[src/rtl/fetch_stage.sv]
// fetch_stage: instruction fetch stage feeding decode.
// Owns the PC, issues word-aligned reads under a credit limit, buffers in-order
// responses and presents a registered {insn_valid, insn_addr, insn} to decode.
// Redirects flush the buffer and discard responses still in flight.
//
// Ports:
//   clk, rst                      clock, synchronous active-high reset
//   mem_req_valid/ready/addr      instruction memory read request (word address)
//   mem_rsp_valid/data            in-order read response, never back-pressured
//   redirect_valid/addr           branch/exception redirect target (word address)
//   stall                         decode cannot accept; hold outputs
//   insn_valid/insn_addr/insn     registered instruction to decode
//   perf_fetched/perf_dropped     saturating counters (only with FETCH_PERF_EN)
//
// Optional feature macro: FETCH_PERF_EN adds the two performance counters.
module fetch_stage #(
   parameter int unsigned ADDR_WIDTH      = 32,
   parameter int unsigned INSN_ADDR_START = 2,
   parameter int unsigned INSN_WIDTH      = 32,
   parameter logic [ADDR_WIDTH-INSN_ADDR_START-1:0] RESET_PC = '0,
   parameter int unsigned BUF_DEPTH       = 2
) (
   input  logic                                  clk,
   input  logic                                  rst,
   output logic                                  mem_req_valid,
   input  logic                                  mem_req_ready,
   output logic [ADDR_WIDTH-INSN_ADDR_START-1:0] mem_req_addr,
   input  logic                                  mem_rsp_valid,
   input  logic [INSN_WIDTH-1:0]                 mem_rsp_data,
   input  logic                                  redirect_valid,
   input  logic [ADDR_WIDTH-INSN_ADDR_START-1:0] redirect_addr,
   input  logic                                  stall,
`ifdef FETCH_PERF_EN
   output logic [31:0]                           perf_fetched,
   output logic [31:0]                           perf_dropped,
`endif
   output logic                                  insn_valid,
   output logic [ADDR_WIDTH-INSN_ADDR_START-1:0] insn_addr,
   output logic [INSN_WIDTH-1:0]                 insn
);

   localparam int unsigned AW = ADDR_WIDTH - INSN_ADDR_START;
   localparam int unsigned PW = (BUF_DEPTH > 1) ? $clog2(BUF_DEPTH) : 1;
   localparam int unsigned CW = PW + 1;
   localparam logic [CW:0] DEPTH_C = (CW+1)'(BUF_DEPTH);

   typedef enum logic [1:0] {BOOT, RUN, FLUSH} state_t;

   typedef struct packed {
      logic [AW-1:0]         addr;
      logic [INSN_WIDTH-1:0] data;
   } entry_t;

   state_t        state;
   logic [AW-1:0] pc;
   logic [AW-1:0] tag_q [BUF_DEPTH];
   entry_t        buf_q [BUF_DEPTH];
   logic [PW-1:0] tag_wr, tag_rd, buf_wr, buf_rd;
   logic [CW-1:0] outstanding, buf_cnt, drop_cnt, drop_reload;
   logic          credit_ok, req_fire, rsp_take, drop_rsp, push_buf, pop_buf;

   // Request credit: every in-flight read must already own a buffer slot.
   assign credit_ok     = ({1'b0, outstanding} + {1'b0, buf_cnt}) < DEPTH_C;
   assign mem_req_valid = !rst && (state != BOOT) && !redirect_valid && credit_ok;
   assign mem_req_addr  = pc;
   assign req_fire      = mem_req_valid && mem_req_ready;

   // Responses are ignored during BOOT; otherwise discarded on redirect or while
   // reads issued before the last redirect are still draining.
   assign rsp_take    = mem_rsp_valid && (state != BOOT);
   assign drop_rsp    = rsp_take && (redirect_valid || (drop_cnt != '0));
   assign push_buf    = rsp_take && !drop_rsp;
   assign pop_buf     = !redirect_valid && !stall && (buf_cnt != '0);
   assign drop_reload = outstanding - CW'(rsp_take);

   // Tag queue and response buffer storage (no reset needed).
   always_ff @(posedge clk) begin
      if (req_fire) tag_q[tag_wr] <= pc;
      if (push_buf) buf_q[buf_wr] <= '{addr: tag_q[tag_rd], data: mem_rsp_data};
   end

   // Control state, pointers, counters and output register.
   always_ff @(posedge clk) begin
      if (rst) begin
         state       <= BOOT;
         pc          <= RESET_PC;
         tag_wr      <= '0;
         tag_rd      <= '0;
         buf_wr      <= '0;
         buf_rd      <= '0;
         outstanding <= '0;
         buf_cnt     <= '0;
         drop_cnt    <= '0;
         insn_valid  <= 1'b0;
         insn_addr   <= '0;
         insn        <= '0;
      end else begin
         case (state)
            BOOT:    state <= RUN;
            RUN, FLUSH: begin
               if (redirect_valid)
                  state <= (drop_reload != '0) ? FLUSH : RUN;
               else if ((state == FLUSH) && drop_rsp && (drop_cnt == CW'(1)))
                  state <= RUN;
            end
            default: state <= BOOT;
         endcase

         outstanding <= outstanding + CW'(req_fire) - CW'(rsp_take);
         if (req_fire) tag_wr <= tag_wr + PW'(1);
         if (rsp_take) tag_rd <= tag_rd + PW'(1);

         if (redirect_valid) begin
            pc         <= redirect_addr;
            drop_cnt   <= drop_reload;
            buf_wr     <= '0;
            buf_rd     <= '0;
            buf_cnt    <= '0;
            insn_valid <= 1'b0;
         end else begin
            if (req_fire) pc <= pc + AW'(1);
            if (drop_rsp) drop_cnt <= drop_cnt - CW'(1);
            if (push_buf) buf_wr <= buf_wr + PW'(1);
            if (pop_buf)  buf_rd <= buf_rd + PW'(1);
            buf_cnt <= buf_cnt + CW'(push_buf) - CW'(pop_buf);
            // Output loads only from entries already buffered; no same-cycle bypass.
            if (!stall) begin
               insn_valid <= pop_buf;
               if (pop_buf) begin
                  insn_addr <= buf_q[buf_rd].addr;
                  insn      <= buf_q[buf_rd].data;
               end
            end
         end
      end
   end

`ifdef FETCH_PERF_EN
   // Saturating counters: instructions handed to decode, responses discarded.
   always_ff @(posedge clk) begin
      if (rst) begin
         perf_fetched <= '0;
         perf_dropped <= '0;
      end else begin
         if (insn_valid && !stall && (perf_fetched != '1)) perf_fetched <= perf_fetched + 32'd1;
         if (drop_rsp && (perf_dropped != '1))             perf_dropped <= perf_dropped + 32'd1;
      end
   end
`else
   // Performance counters not built.
`endif

   // A response with nothing outstanding is a memory protocol error.
   rsp_needs_outstanding: assert property (@(posedge clk) disable iff (rst)
      (mem_rsp_valid && (state != BOOT)) |-> (outstanding != '0));

endmodule

[config.mk]
export PLATFORM = ihp-sg13g2
export DESIGN_NAME = fetch_stage
export DESIGN_NICKNAME = d
export VERILOG_FILES = /design/src/rtl/fetch_stage.sv
export SDC_FILE = /design/constraint.sdc
export NUM_CORES = 1
export LEC_CHECK = 0
export BUFFER_PORTS_ARGS = -buffer_cell sg13g2_buf_4
export CORE_AREA = 24 24 273 276
export DETAILED_ROUTE_END_ITERATION = 16
export DIE_AREA = 0 0 297 300
export PLACE_DENSITY_LB_ADDON = 0.12
export SLEW_MARGIN = 20
export SYNTH_ARGS = -nofsm -noshare
export SYNTH_HDL_FRONTEND = slang
export SYNTH_SLANG_ARGS = --single-unit
[constraint.sdc]
create_clock -name clk -period 1.9 [get_ports clk]
set_input_delay 0.38 -clock clk [delete_from_list [all_inputs] [get_ports clk]]
set_output_delay 0.38 -clock clk [all_outputs]
set_load 0.005 [all_outputs]
==> results of run 1 <==
[through the flow]
| step | hold slack, ns | power, mW | instances |
|---|---|---|---|
| finish | 0.233 | 16.8 | 1815 |
| global route | 0.195 | 17.5 | 1815 |
| CTS | 0.199 | 17.0 | 1815 |
| detailed placement | 0.277 | 11.7 | 1765 |
| global placement | 0.273 | 11.6 | 1765 |
| floorplan | 0.263 | 11.1 | 1561 |
[flip-flops by register name, indices dropped and copies added (netlist names), named ones only]
| register | count |
|---|---|
| insn | 32 |
| drop_cnt | 2 |
| insn_valid | 1 |
| buf_cnt | 2 |
| insn_addr | 30 |
| tag_wr | 1 |
| buf_rd | 1 |
| tag_rd | 1 |
| outstanding | 2 |
| state | 2 |
| tag_q | 60 |
| buf_q | 124 |
| mem_req_addr | 30 |
| buf_wr | 1 |
[logic make-up after synthesis]
group | after synthesis | share of synthesized area [%]
and+or+nand+nor | 427 | 14.8
DFF | 290 | 58.0
AOI/OAI and AO/OA | 283 | 10.6
buffers and inverters | 123 | 5.99
muxes | 121 | 8.96
xor gates and xnor gates | 27 | 1.60
other | 1 | 0.0296
[final cells by class]
cell class | count | area [µm²]
Clock buffer | 50 | 2070
Fill cell | 3559 | 31200
Inverter | 12 | 65.3
Multi-Input combinational cell | 858 | 8820
Sequential cell | 290 | 14200
Tie cell | 290 | 2100
Timing Repair Buffer | 315 | 3550
[how the worst min path moves through the flow]
stage | to | slack, ns | cells after the start
floorplan | buf_q[1][32] | 0.26 | 2
global placement | buf_q[1][49] | 0.27 | 2
detailed placement | buf_q[1][32] | 0.28 | 2
CTS | mem_req_addr[27] | 0.20 | 3
global route | mem_req_addr[20] | 0.19 | 3
finish | mem_req_addr[27] | 0.23 | 3
[routing by layer]
metal	up-vias	routed length [µm]	track usage [%]
Metal1	5357	-	-
Metal2	4127	21600	14.4
Metal3	78	23300	12.5
Metal4	0	617	0.0628
Metal5	-	0	0
[worst min-delay path: stages]
cell,delay [ns]
buf_4,0.06
nand2_1,0.03
nand2_1,0.04
[power breakdown]
part           internal (mW)  switching [mW]
clock                   3.47            1.80
sequential              9.56           0.328
combinational          0.930           0.745
[cells in the final DEF (no fill, tap or decap), drive strengths merged, types with 3 or more instances in the layout]
master	n
and2	9
nor2b	94
or2	6
buf	365
inv	12
nand3	9
nand4	11
xnor2	18
a22oi	4
nor2	115
nor3	15
o21ai	128
and3	4
dfrbpq	290
or4	3
and4	6
nor4	15
a21oi	147
mux2	121
nand2	136
nand2b	3
xor2	9
a221oi	4
tiehi	290
==> impl_metrics.json, run 1 <==
{
  "outcome": "complete, no violations",
  "seq_area_frac_synth_pct": 58.0,
  "first_pass_iters": 4,
  "synth_top_area_share_pct": 58.0,
  "setup_viol": 0,
  "hpwl_mm": 36.1,
  "fin_area_um2": 30800,
  "hold_path_startpoint": "redirect_addr[27]",
  "ctsRootBufferMaster": "buf_8",
  "cp_common_cell": "buf_1",
  "fin_tns_setup_ns": 0,
  "grt_pass1_vias": 10324,
  "syn-cell-area_um2": 24500,
  "rr_endpoint": "tag_q[0][25]",
  "ios": 162,
  "grt_usage_pct": 6.72,
  "crit_buf_inv": 3,
  "clock_sinks": 290,
  "r2r-start": "outstanding[1]",
  "path_class": "reg2reg",
  "drv_fanout": 0,
  "grt_first_pass_wirelength_mm": 70.3,
  "cpMaxStageDelayCell": "dfrbpq_1",
  "peakVddDrop_mv": 12.0,
  "finalCritPeriodShare_pct": 78.4,
  "yosysTopAreaCell": "dfrbpq_1",
  "nNetsFinal": 1881,
  "slew_headroom_pct": 89.1,
  "die-area_um2": 89100,
  "cp_data_arrival_time_ns": 1.67,
  "fin_worst_skew_ns": 0.00675,
  "slew_viol_final": 0,
  "synth_cells": 1272,
  "coreArea_um2": 62000,
  "grt_max_degree": 9,
  "synthDistinctLibCells": 33,
  "max_freq_ghz": 0.671,
  "yosysWarnings": 1,
  "cts_hold_buf": 0,
  "fin_ws_ns": 0.410,
  "synth_area_leaders": "dfrbpq_1, mux2_1, a21oi_1, o21ai_1, nand2_1",
  "cp-endpoint": "tag_q[0][25]",
  "insertedDiodeCount": 0,
  "die_w_um": 297,
  "setup.worst_path.end_class": "flip-flop",
  "hold_violations": 0,
  "critPathLaunch": "outstanding[1]",
  "r2r_slack_ns": 0.41,
  "clkTransAtPathRegs_ns": 0.03,
  "cp_max_fo": 8,
  "cts_max_level": 3,
  "dp_slack_ns": 0.224,
  "fin_util_pct": 49.7,
  "antenna_found_initial": 0,
  "clk_path_buf_depth": 3,
  "max_stage_delay_ns": 0.24,
  "ys_top_cells_by_count": "dfrbpq_1, a21oi_1, nand2_1",
  "n_tap_cell": 0,
  "via_per_inst": 5.27,
  "yosysMostFrequentCell": "dfrbpq_1",
  "num_rows": 66,
  "drtIter0Drc": 380,
  "clk_latency_ns": 0.30,
  "numCtsBuffers": 46,
  "tightestPinTransition_ns": 0.274,
  "synth.avg_cell_area_um2": 19.3,
  "gr-total-overflow": 0,
  "crit_path_cell_trace": "nor4_2 -> nand4_1 -> buf_1 -> nor2_2 -> buf_1 -> buf_2 -> mux2_1",
  "die-height_um": 300,
  "wirelength_mm": 45.5,
  "required_ns": 2.08,
  "wl_per_cell_um": 25.1,
  "rsz0062_at_grt": "no",
  "synth_seq_cells": 290,
  "start_kind": "flip-flop",
  "critical_path_depth": 7,
  "cts_tree": "built",
  "cpLargestDelayFamily": "buffers and inverters",
  "start_util_pct": 39.5,
  "synth_ff_type": "dfrbpq_1",
  "powerDensity_nw_per_um2": 546,
  "cts_setup_buffers": 0,
  "hold_class": "in2reg",
  "syn_to_final_growth_pct": 25.8,
  "min_period_ns": 1.49,
  "place_congestion": 0.530,
  "io_buffers": 161,
  "place_area_um2": 28700,
  "r2r_cells": 7,
  "cts_resized": 0,
  "p_leak_nw": 2130,
  "cap_violations": 0,
  "num_vias": 9562,
  "route.detailed.drc": 0,
  "drive_gt1_share_pct": 13.5,
  "ant_nets": 0
}
(Power assumes the default switching activity.)
==> inputs of run 2 (changes only) <==
==> constraint.sdc (replaced) <==
create_clock -name clk -period 1.4 [get_ports clk]
set_input_delay 0.28 -clock clk [delete_from_list [all_inputs] [get_ports clk]]
set_output_delay 0.28 -clock clk [all_outputs]
set_load 0.005 [all_outputs]
==> run 2 against run 1 <==
Net effect:
- via count rose by 0.79%
- clock power rose by 35%
- largest cell class unchanged
- setup slack got worse by 0.33 ns
- cell count up 1.8%
==> impl_metrics.json, run 2 (synthesis gave the netlist of run 1 again) <==
{
  "first_pass_iters": 4,
  "clk_path_buf_depth": 3,
  "clk_latency_ns": 0.30,
  "num_vias": 9638,
  "drive_gt1_share_pct": 15.2,
  "coreArea_um2": 62000,
  "r2r_cells": 6,
  "ios": 162,
  "power_mw": 22.9,
  "wl_per_cell_um": 24.5,
  "fin_area_um2": 31400,
  "multiInputGateArea_um2": 8840,
  "grt_first_pass_wirelength_mm": 69.5,
  "path_class": "reg2reg",
  "dp_slack_ns": -0.201,
  "placed_cells": 1797,
  "gr-total-overflow": 0,
  "top_regs": "buf_q: 124 flops, tag_q: 60 flops, insn: 32 flops",
  "layout.cells.non_filler": 1847,
  "ctsRootBufferMaster": "buf_8",
  "via_per_inst": 5.22,
  "antenna_found_initial": 0,
  "r2r_slack_ns": 0.08,
  "tightestPinTransition_ns": 0.260,
  "num_rows": 66,
  "setup.worst_path.end_class": "flip-flop",
  "cap_violations": 0,
  "place_area_um2": 29300,
  "setup_viol": 0,
  "cpLargestDelayFamily": "simple AND/OR/NAND/NOR gates",
  "die-area_um2": 89100,
  "slew_viol_final": 0,
  "powerDensity_nw_per_um2": 730,
  "hold_violations": 0,
  "die_w_um": 297,
  "max_stage_delay_ns": 0.22,
  "fin_tns_setup_ns": 0,
  "slew_headroom_pct": 89.6,
  "start_kind": "flip-flop",
  "cp_max_fo": 7,
  "crit_buf_inv": 2,
  "cts_tree": "built",
  "outcome": "complete, no violations",
  "hpwl_mm": 36.3,
  "cp_data_arrival_time_ns": 1.48,
  "critical_path_depth": 6,
  "p_leak_nw": 2120,
  "regArea_um2": 14200,
  "n_tap_cell": 0,
  "whs_ns": 0.136,
  "drv_fanout": 0,
  "nFillCells": 3458,
  "fin_worst_skew_ns": 0.00805,
  "die-height_um": 300,
  "hold_class": "in2reg",
  "max_freq_ghz": 0.758,
  "route.detailed.drc": 0,
  "place_congestion": 0.529,
  "cts_setup_buffers": 0,
  "start_util_pct": 39.5,
  "final_cell_mix": "dfrbpq_1, tiehi, buf_4",
  "required_ns": 1.56,
  "clock_sinks": 290,
  "drtIter0Drc": 380,
  "cpMaxStageDelayCell": "dfrbpq_1",
  "largest_reg_flops": 124,
  "grt_max_degree": 9,
  "grt_usage_pct": 6.63,
  "ant_nets": 0,
  "clkTransAtPathRegs_ns": 0.03,
  "fin_util_pct": 50.6,
  "grt_pass1_vias": 10409,
  "peakVddDrop_mv": 25.7,
  "cts_hold_buf": 0,
  "min_period_ns": 1.32,
  "insertedDiodeCount": 0,
  "numCtsBuffers": 46,
  "hold_depth": 3,
  "finalCritPeriodShare_pct": 94.3,
  "fin_ws_ns": 0.0802,
  "nNetsFinal": 1913,
  "io_buffers": 161,
  "regMostFlops": "buf_q",
  "crit_path_cell_trace": "nor4_2 -> nand4_1 -> buf_1 -> buf_2 -> or4_1 -> a221oi_1",
  "cts_max_level": 3,
  "wirelength_mm": 45.2,
  "rsz0062_at_grt": "no",
  "syn_to_final_growth_pct": 28.2
}
## run 2: cell type report
type	count	area share, %
sequential	290	45.2
multi-input combinational	858	28.1
tie	290	6.70
timing repair buffer	347	13.1
clock buffer	50	6.60
inverter	12	0.208
## run 2: worst paths after layout
path                            to         startpoint
setup / recovery  mem_req_addr[14]         buf_cnt[1]
hold reg to reg       buf_q[1][52]       buf_q[1][52]
hold / removal    mem_req_addr[20]  redirect_addr[20]
setup reg to reg  mem_req_addr[14]         buf_cnt[1]
## run 2: worst min-delay path, cell delays in order
cell     delay, ns
buf_4         0.06
nand2_1       0.03
o21ai_1       0.04
## run 2: where the power goes
part	total, mW	internal (mW)	switching, mW
Clock	7.14	4.71	2.43
Sequential	13.4	13.0	0.411
Combinational	2.41	1.32	1.09
Total	22.9	19.0	3.93
## run 2: what timing repair did
action / 4_1_cts / 5_1_grt
gates resized for setup: 1 / 3
setup endpoints to repair: 6 / 7
pin swaps: 0 / 1
## run 2: layer usage
metal / track usage, % / vias up / wire [µm]
Metal1: - / 5401 / -
Metal2: 14.4 / 4194 / 21800
Metal3: 12.3 / 43 / 23000
Metal4: 0 / 0 / 410
Metal5: 0 / - / 0
==> inputs of run 3 (changes only) <==
--- a/config.mk
+++ b/config.mk
@@ -5,10 +5,10 @@
 export SDC_FILE = /design/constraint.sdc
 export NUM_CORES = 1
 export LEC_CHECK = 0
-export BUFFER_PORTS_ARGS = -buffer_cell sg13g2_buf_4
-export CORE_AREA = 24 24 273 276
+export CORE_AREA = 18 18 267 270
 export DETAILED_ROUTE_END_ITERATION = 16
-export DIE_AREA = 0 0 297 300
+export DIE_AREA = 0 0 285 288
+export DONT_BUFFER_PORTS = 1
 export PLACE_DENSITY_LB_ADDON = 0.12
 export SLEW_MARGIN = 20
 export SYNTH_ARGS = -nofsm -noshare
==> run 3 against run 2 <==
Net effect:
- setup slack better by 0.0077 ns
- via count down 7.0%
- sequential share of layout area up 4.0 points
- worst hold slack worse by 0.088 ns
==> impl_metrics.json, run 3 (synthesis gave the netlist of run 1 again) <==
{
  "ios": 162,
  "max_stage_delay_ns": 0.21,
  "crit_path_cell_trace": "and4_1 -> nand4_1 -> buf_4 -> buf_1 -> nor4_2 -> xnor2_1 -> a21oi_1",
  "route.detailed.drc": 0,
  "cpMaxStageDelayCell": "and4_1",
  "ctsRootBufferMaster": "buf_8",
  "slew_headroom_pct": 87.7,
  "final_cell_mix": "dfrbpq_1, tiehi, a21oi_1",
  "fin_worst_skew_ns": 0.00824,
  "clock_sinks": 290,
  "die-area_um2": 82100,
  "powerDensity_nw_per_um2": 785,
  "clk_path_buf_depth": 3,
  "cpLargestDelayFamily": "simple AND/OR/NAND/NOR gates",
  "gr-total-overflow": 0,
  "peakVddDrop_mv": 14.0,
  "nNetsFinal": 1734,
  "regArea_um2": 14200,
  "path_class": "reg2reg",
  "multiInputGateArea_um2": 8830,
  "wl_per_cell_um": 26.3,
  "cp_max_fo": 8,
  "tightestPinTransition_ns": 0.308,
  "antenna_found_initial": 0,
  "grt_usage_pct": 7.00,
  "cap_violations": 0,
  "start_kind": "flip-flop",
  "wirelength_mm": 43.8,
  "start_util_pct": 39.5,
  "ant_nets": 0,
  "layout.cells.non_filler": 1668,
  "cp_data_arrival_time_ns": 1.49,
  "coreArea_um2": 62000,
  "hpwl_mm": 34.0,
  "die-height_um": 288,
  "num_rows": 66,
  "io_buffers": 0,
  "grt_pass1_vias": 9771,
  "largest_reg_flops": 124,
  "place_congestion": 0.521,
  "min_period_ns": 1.31,
  "cts_tree": "built",
  "r2r_slack_ns": 0.09,
  "via_per_inst": 5.38,
  "hold_violations": 0,
  "placed_cells": 1614,
  "p_leak_nw": 2220,
  "top_regs": "buf_q: 124 flops, tag_q: 60 flops, insn: 32 flops",
  "regMostFlops": "buf_q",
  "slew_viol_final": 0,
  "hold_class": "in2reg",
  "required_ns": 1.57,
  "clkTransAtPathRegs_ns": 0.03,
  "grt_max_degree": 86,
  "syn_to_final_growth_pct": 17.8,
  "drtIter0Drc": 360,
  "die_w_um": 285,
  "insertedDiodeCount": 0,
  "drv_fanout": 0,
  "cts_max_level": 3,
  "setup_viol": 0,
  "max_freq_ghz": 0.762,
  "num_vias": 8966,
  "n_tap_cell": 0,
  "setup.worst_path.end_class": "flip-flop",
  "numCtsBuffers": 46,
  "finalCritPeriodShare_pct": 93.7,
  "rsz0062_at_grt": "yes",
  "grt_first_pass_wirelength_mm": 67.6,
  "outcome": "complete, no violations",
  "drive_gt1_share_pct": 7.19,
  "clk_latency_ns": 0.31,
  "whs_ns": 0.0475,
  "nFillCells": 3651,
  "crit_buf_inv": 2,
  "first_pass_iters": 4
}
## run 3: cell types whose count changed in the layout (fill, tap and decap cells not counted), sizes merged
cell  delta
buf    -179
## run 3: per-stage QoR
step                      setup TNS [ns]  power [mW]  setup WS (ns)  utilization (%)  cell area, µm²
after floorplan                        0        15.1          0.119                -           26600
after global placement           -0.0154        15.6       -0.00645             43.1           26700
after detailed placement          -0.449        15.7        -0.0936             43.1           26700
after CTS                              0        22.9         0.0597             46.4           28800
after global routing             -0.0102        23.6       -0.00752             46.5           28900
final                                  0        22.7         0.0879             46.5           28900
## run 3: where the power goes
| part | internal, mW | switching (mW) | total [mW] |
|---|---|---|---|
| Clock | 4.71 | 2.43 | 7.14 |
| Sequential | 13.0 | 0.413 | 13.4 |
| Combinational | 1.15 | 0.993 | 2.14 |
## run 3: repair_timing
action,CTS,global route
endpoints found under the setup margin,11,41
pin swaps,0,5
resized for setup,1,9
hold buffers,0,0
setup buffers,0,4
## run 3: final cells by class
type / count / share of cell area (%)
multi-input cells: 858 / 30.6
flip-flops and latches: 290 / 49.2
inverters: 12 / 0.226
tie cells: 290 / 7.29
clock buffers: 50 / 7.18
repair buffers: 168 / 5.52
## run 3: worst paths after layout
kind / from / to / cells after the start
hold / removal: rst / drop_cnt[0] / 1
setup reg to reg: mem_req_addr[3] / mem_req_addr[24] / 7
setup / recovery: mem_req_addr[3] / mem_req_addr[24] / 7
hold reg to reg: buf_q[1][54] / buf_q[1][54] / 2
## run 3: routing by layer
layer / part of all wire (%) / routed length (µm) / track usage [%]
Metal2: 48 / 20900 / 14.6
Metal3: 52 / 22600 / 13.4
Metal4: 0.74 / 322 / 0
Metal5: 0 / 0 / 0
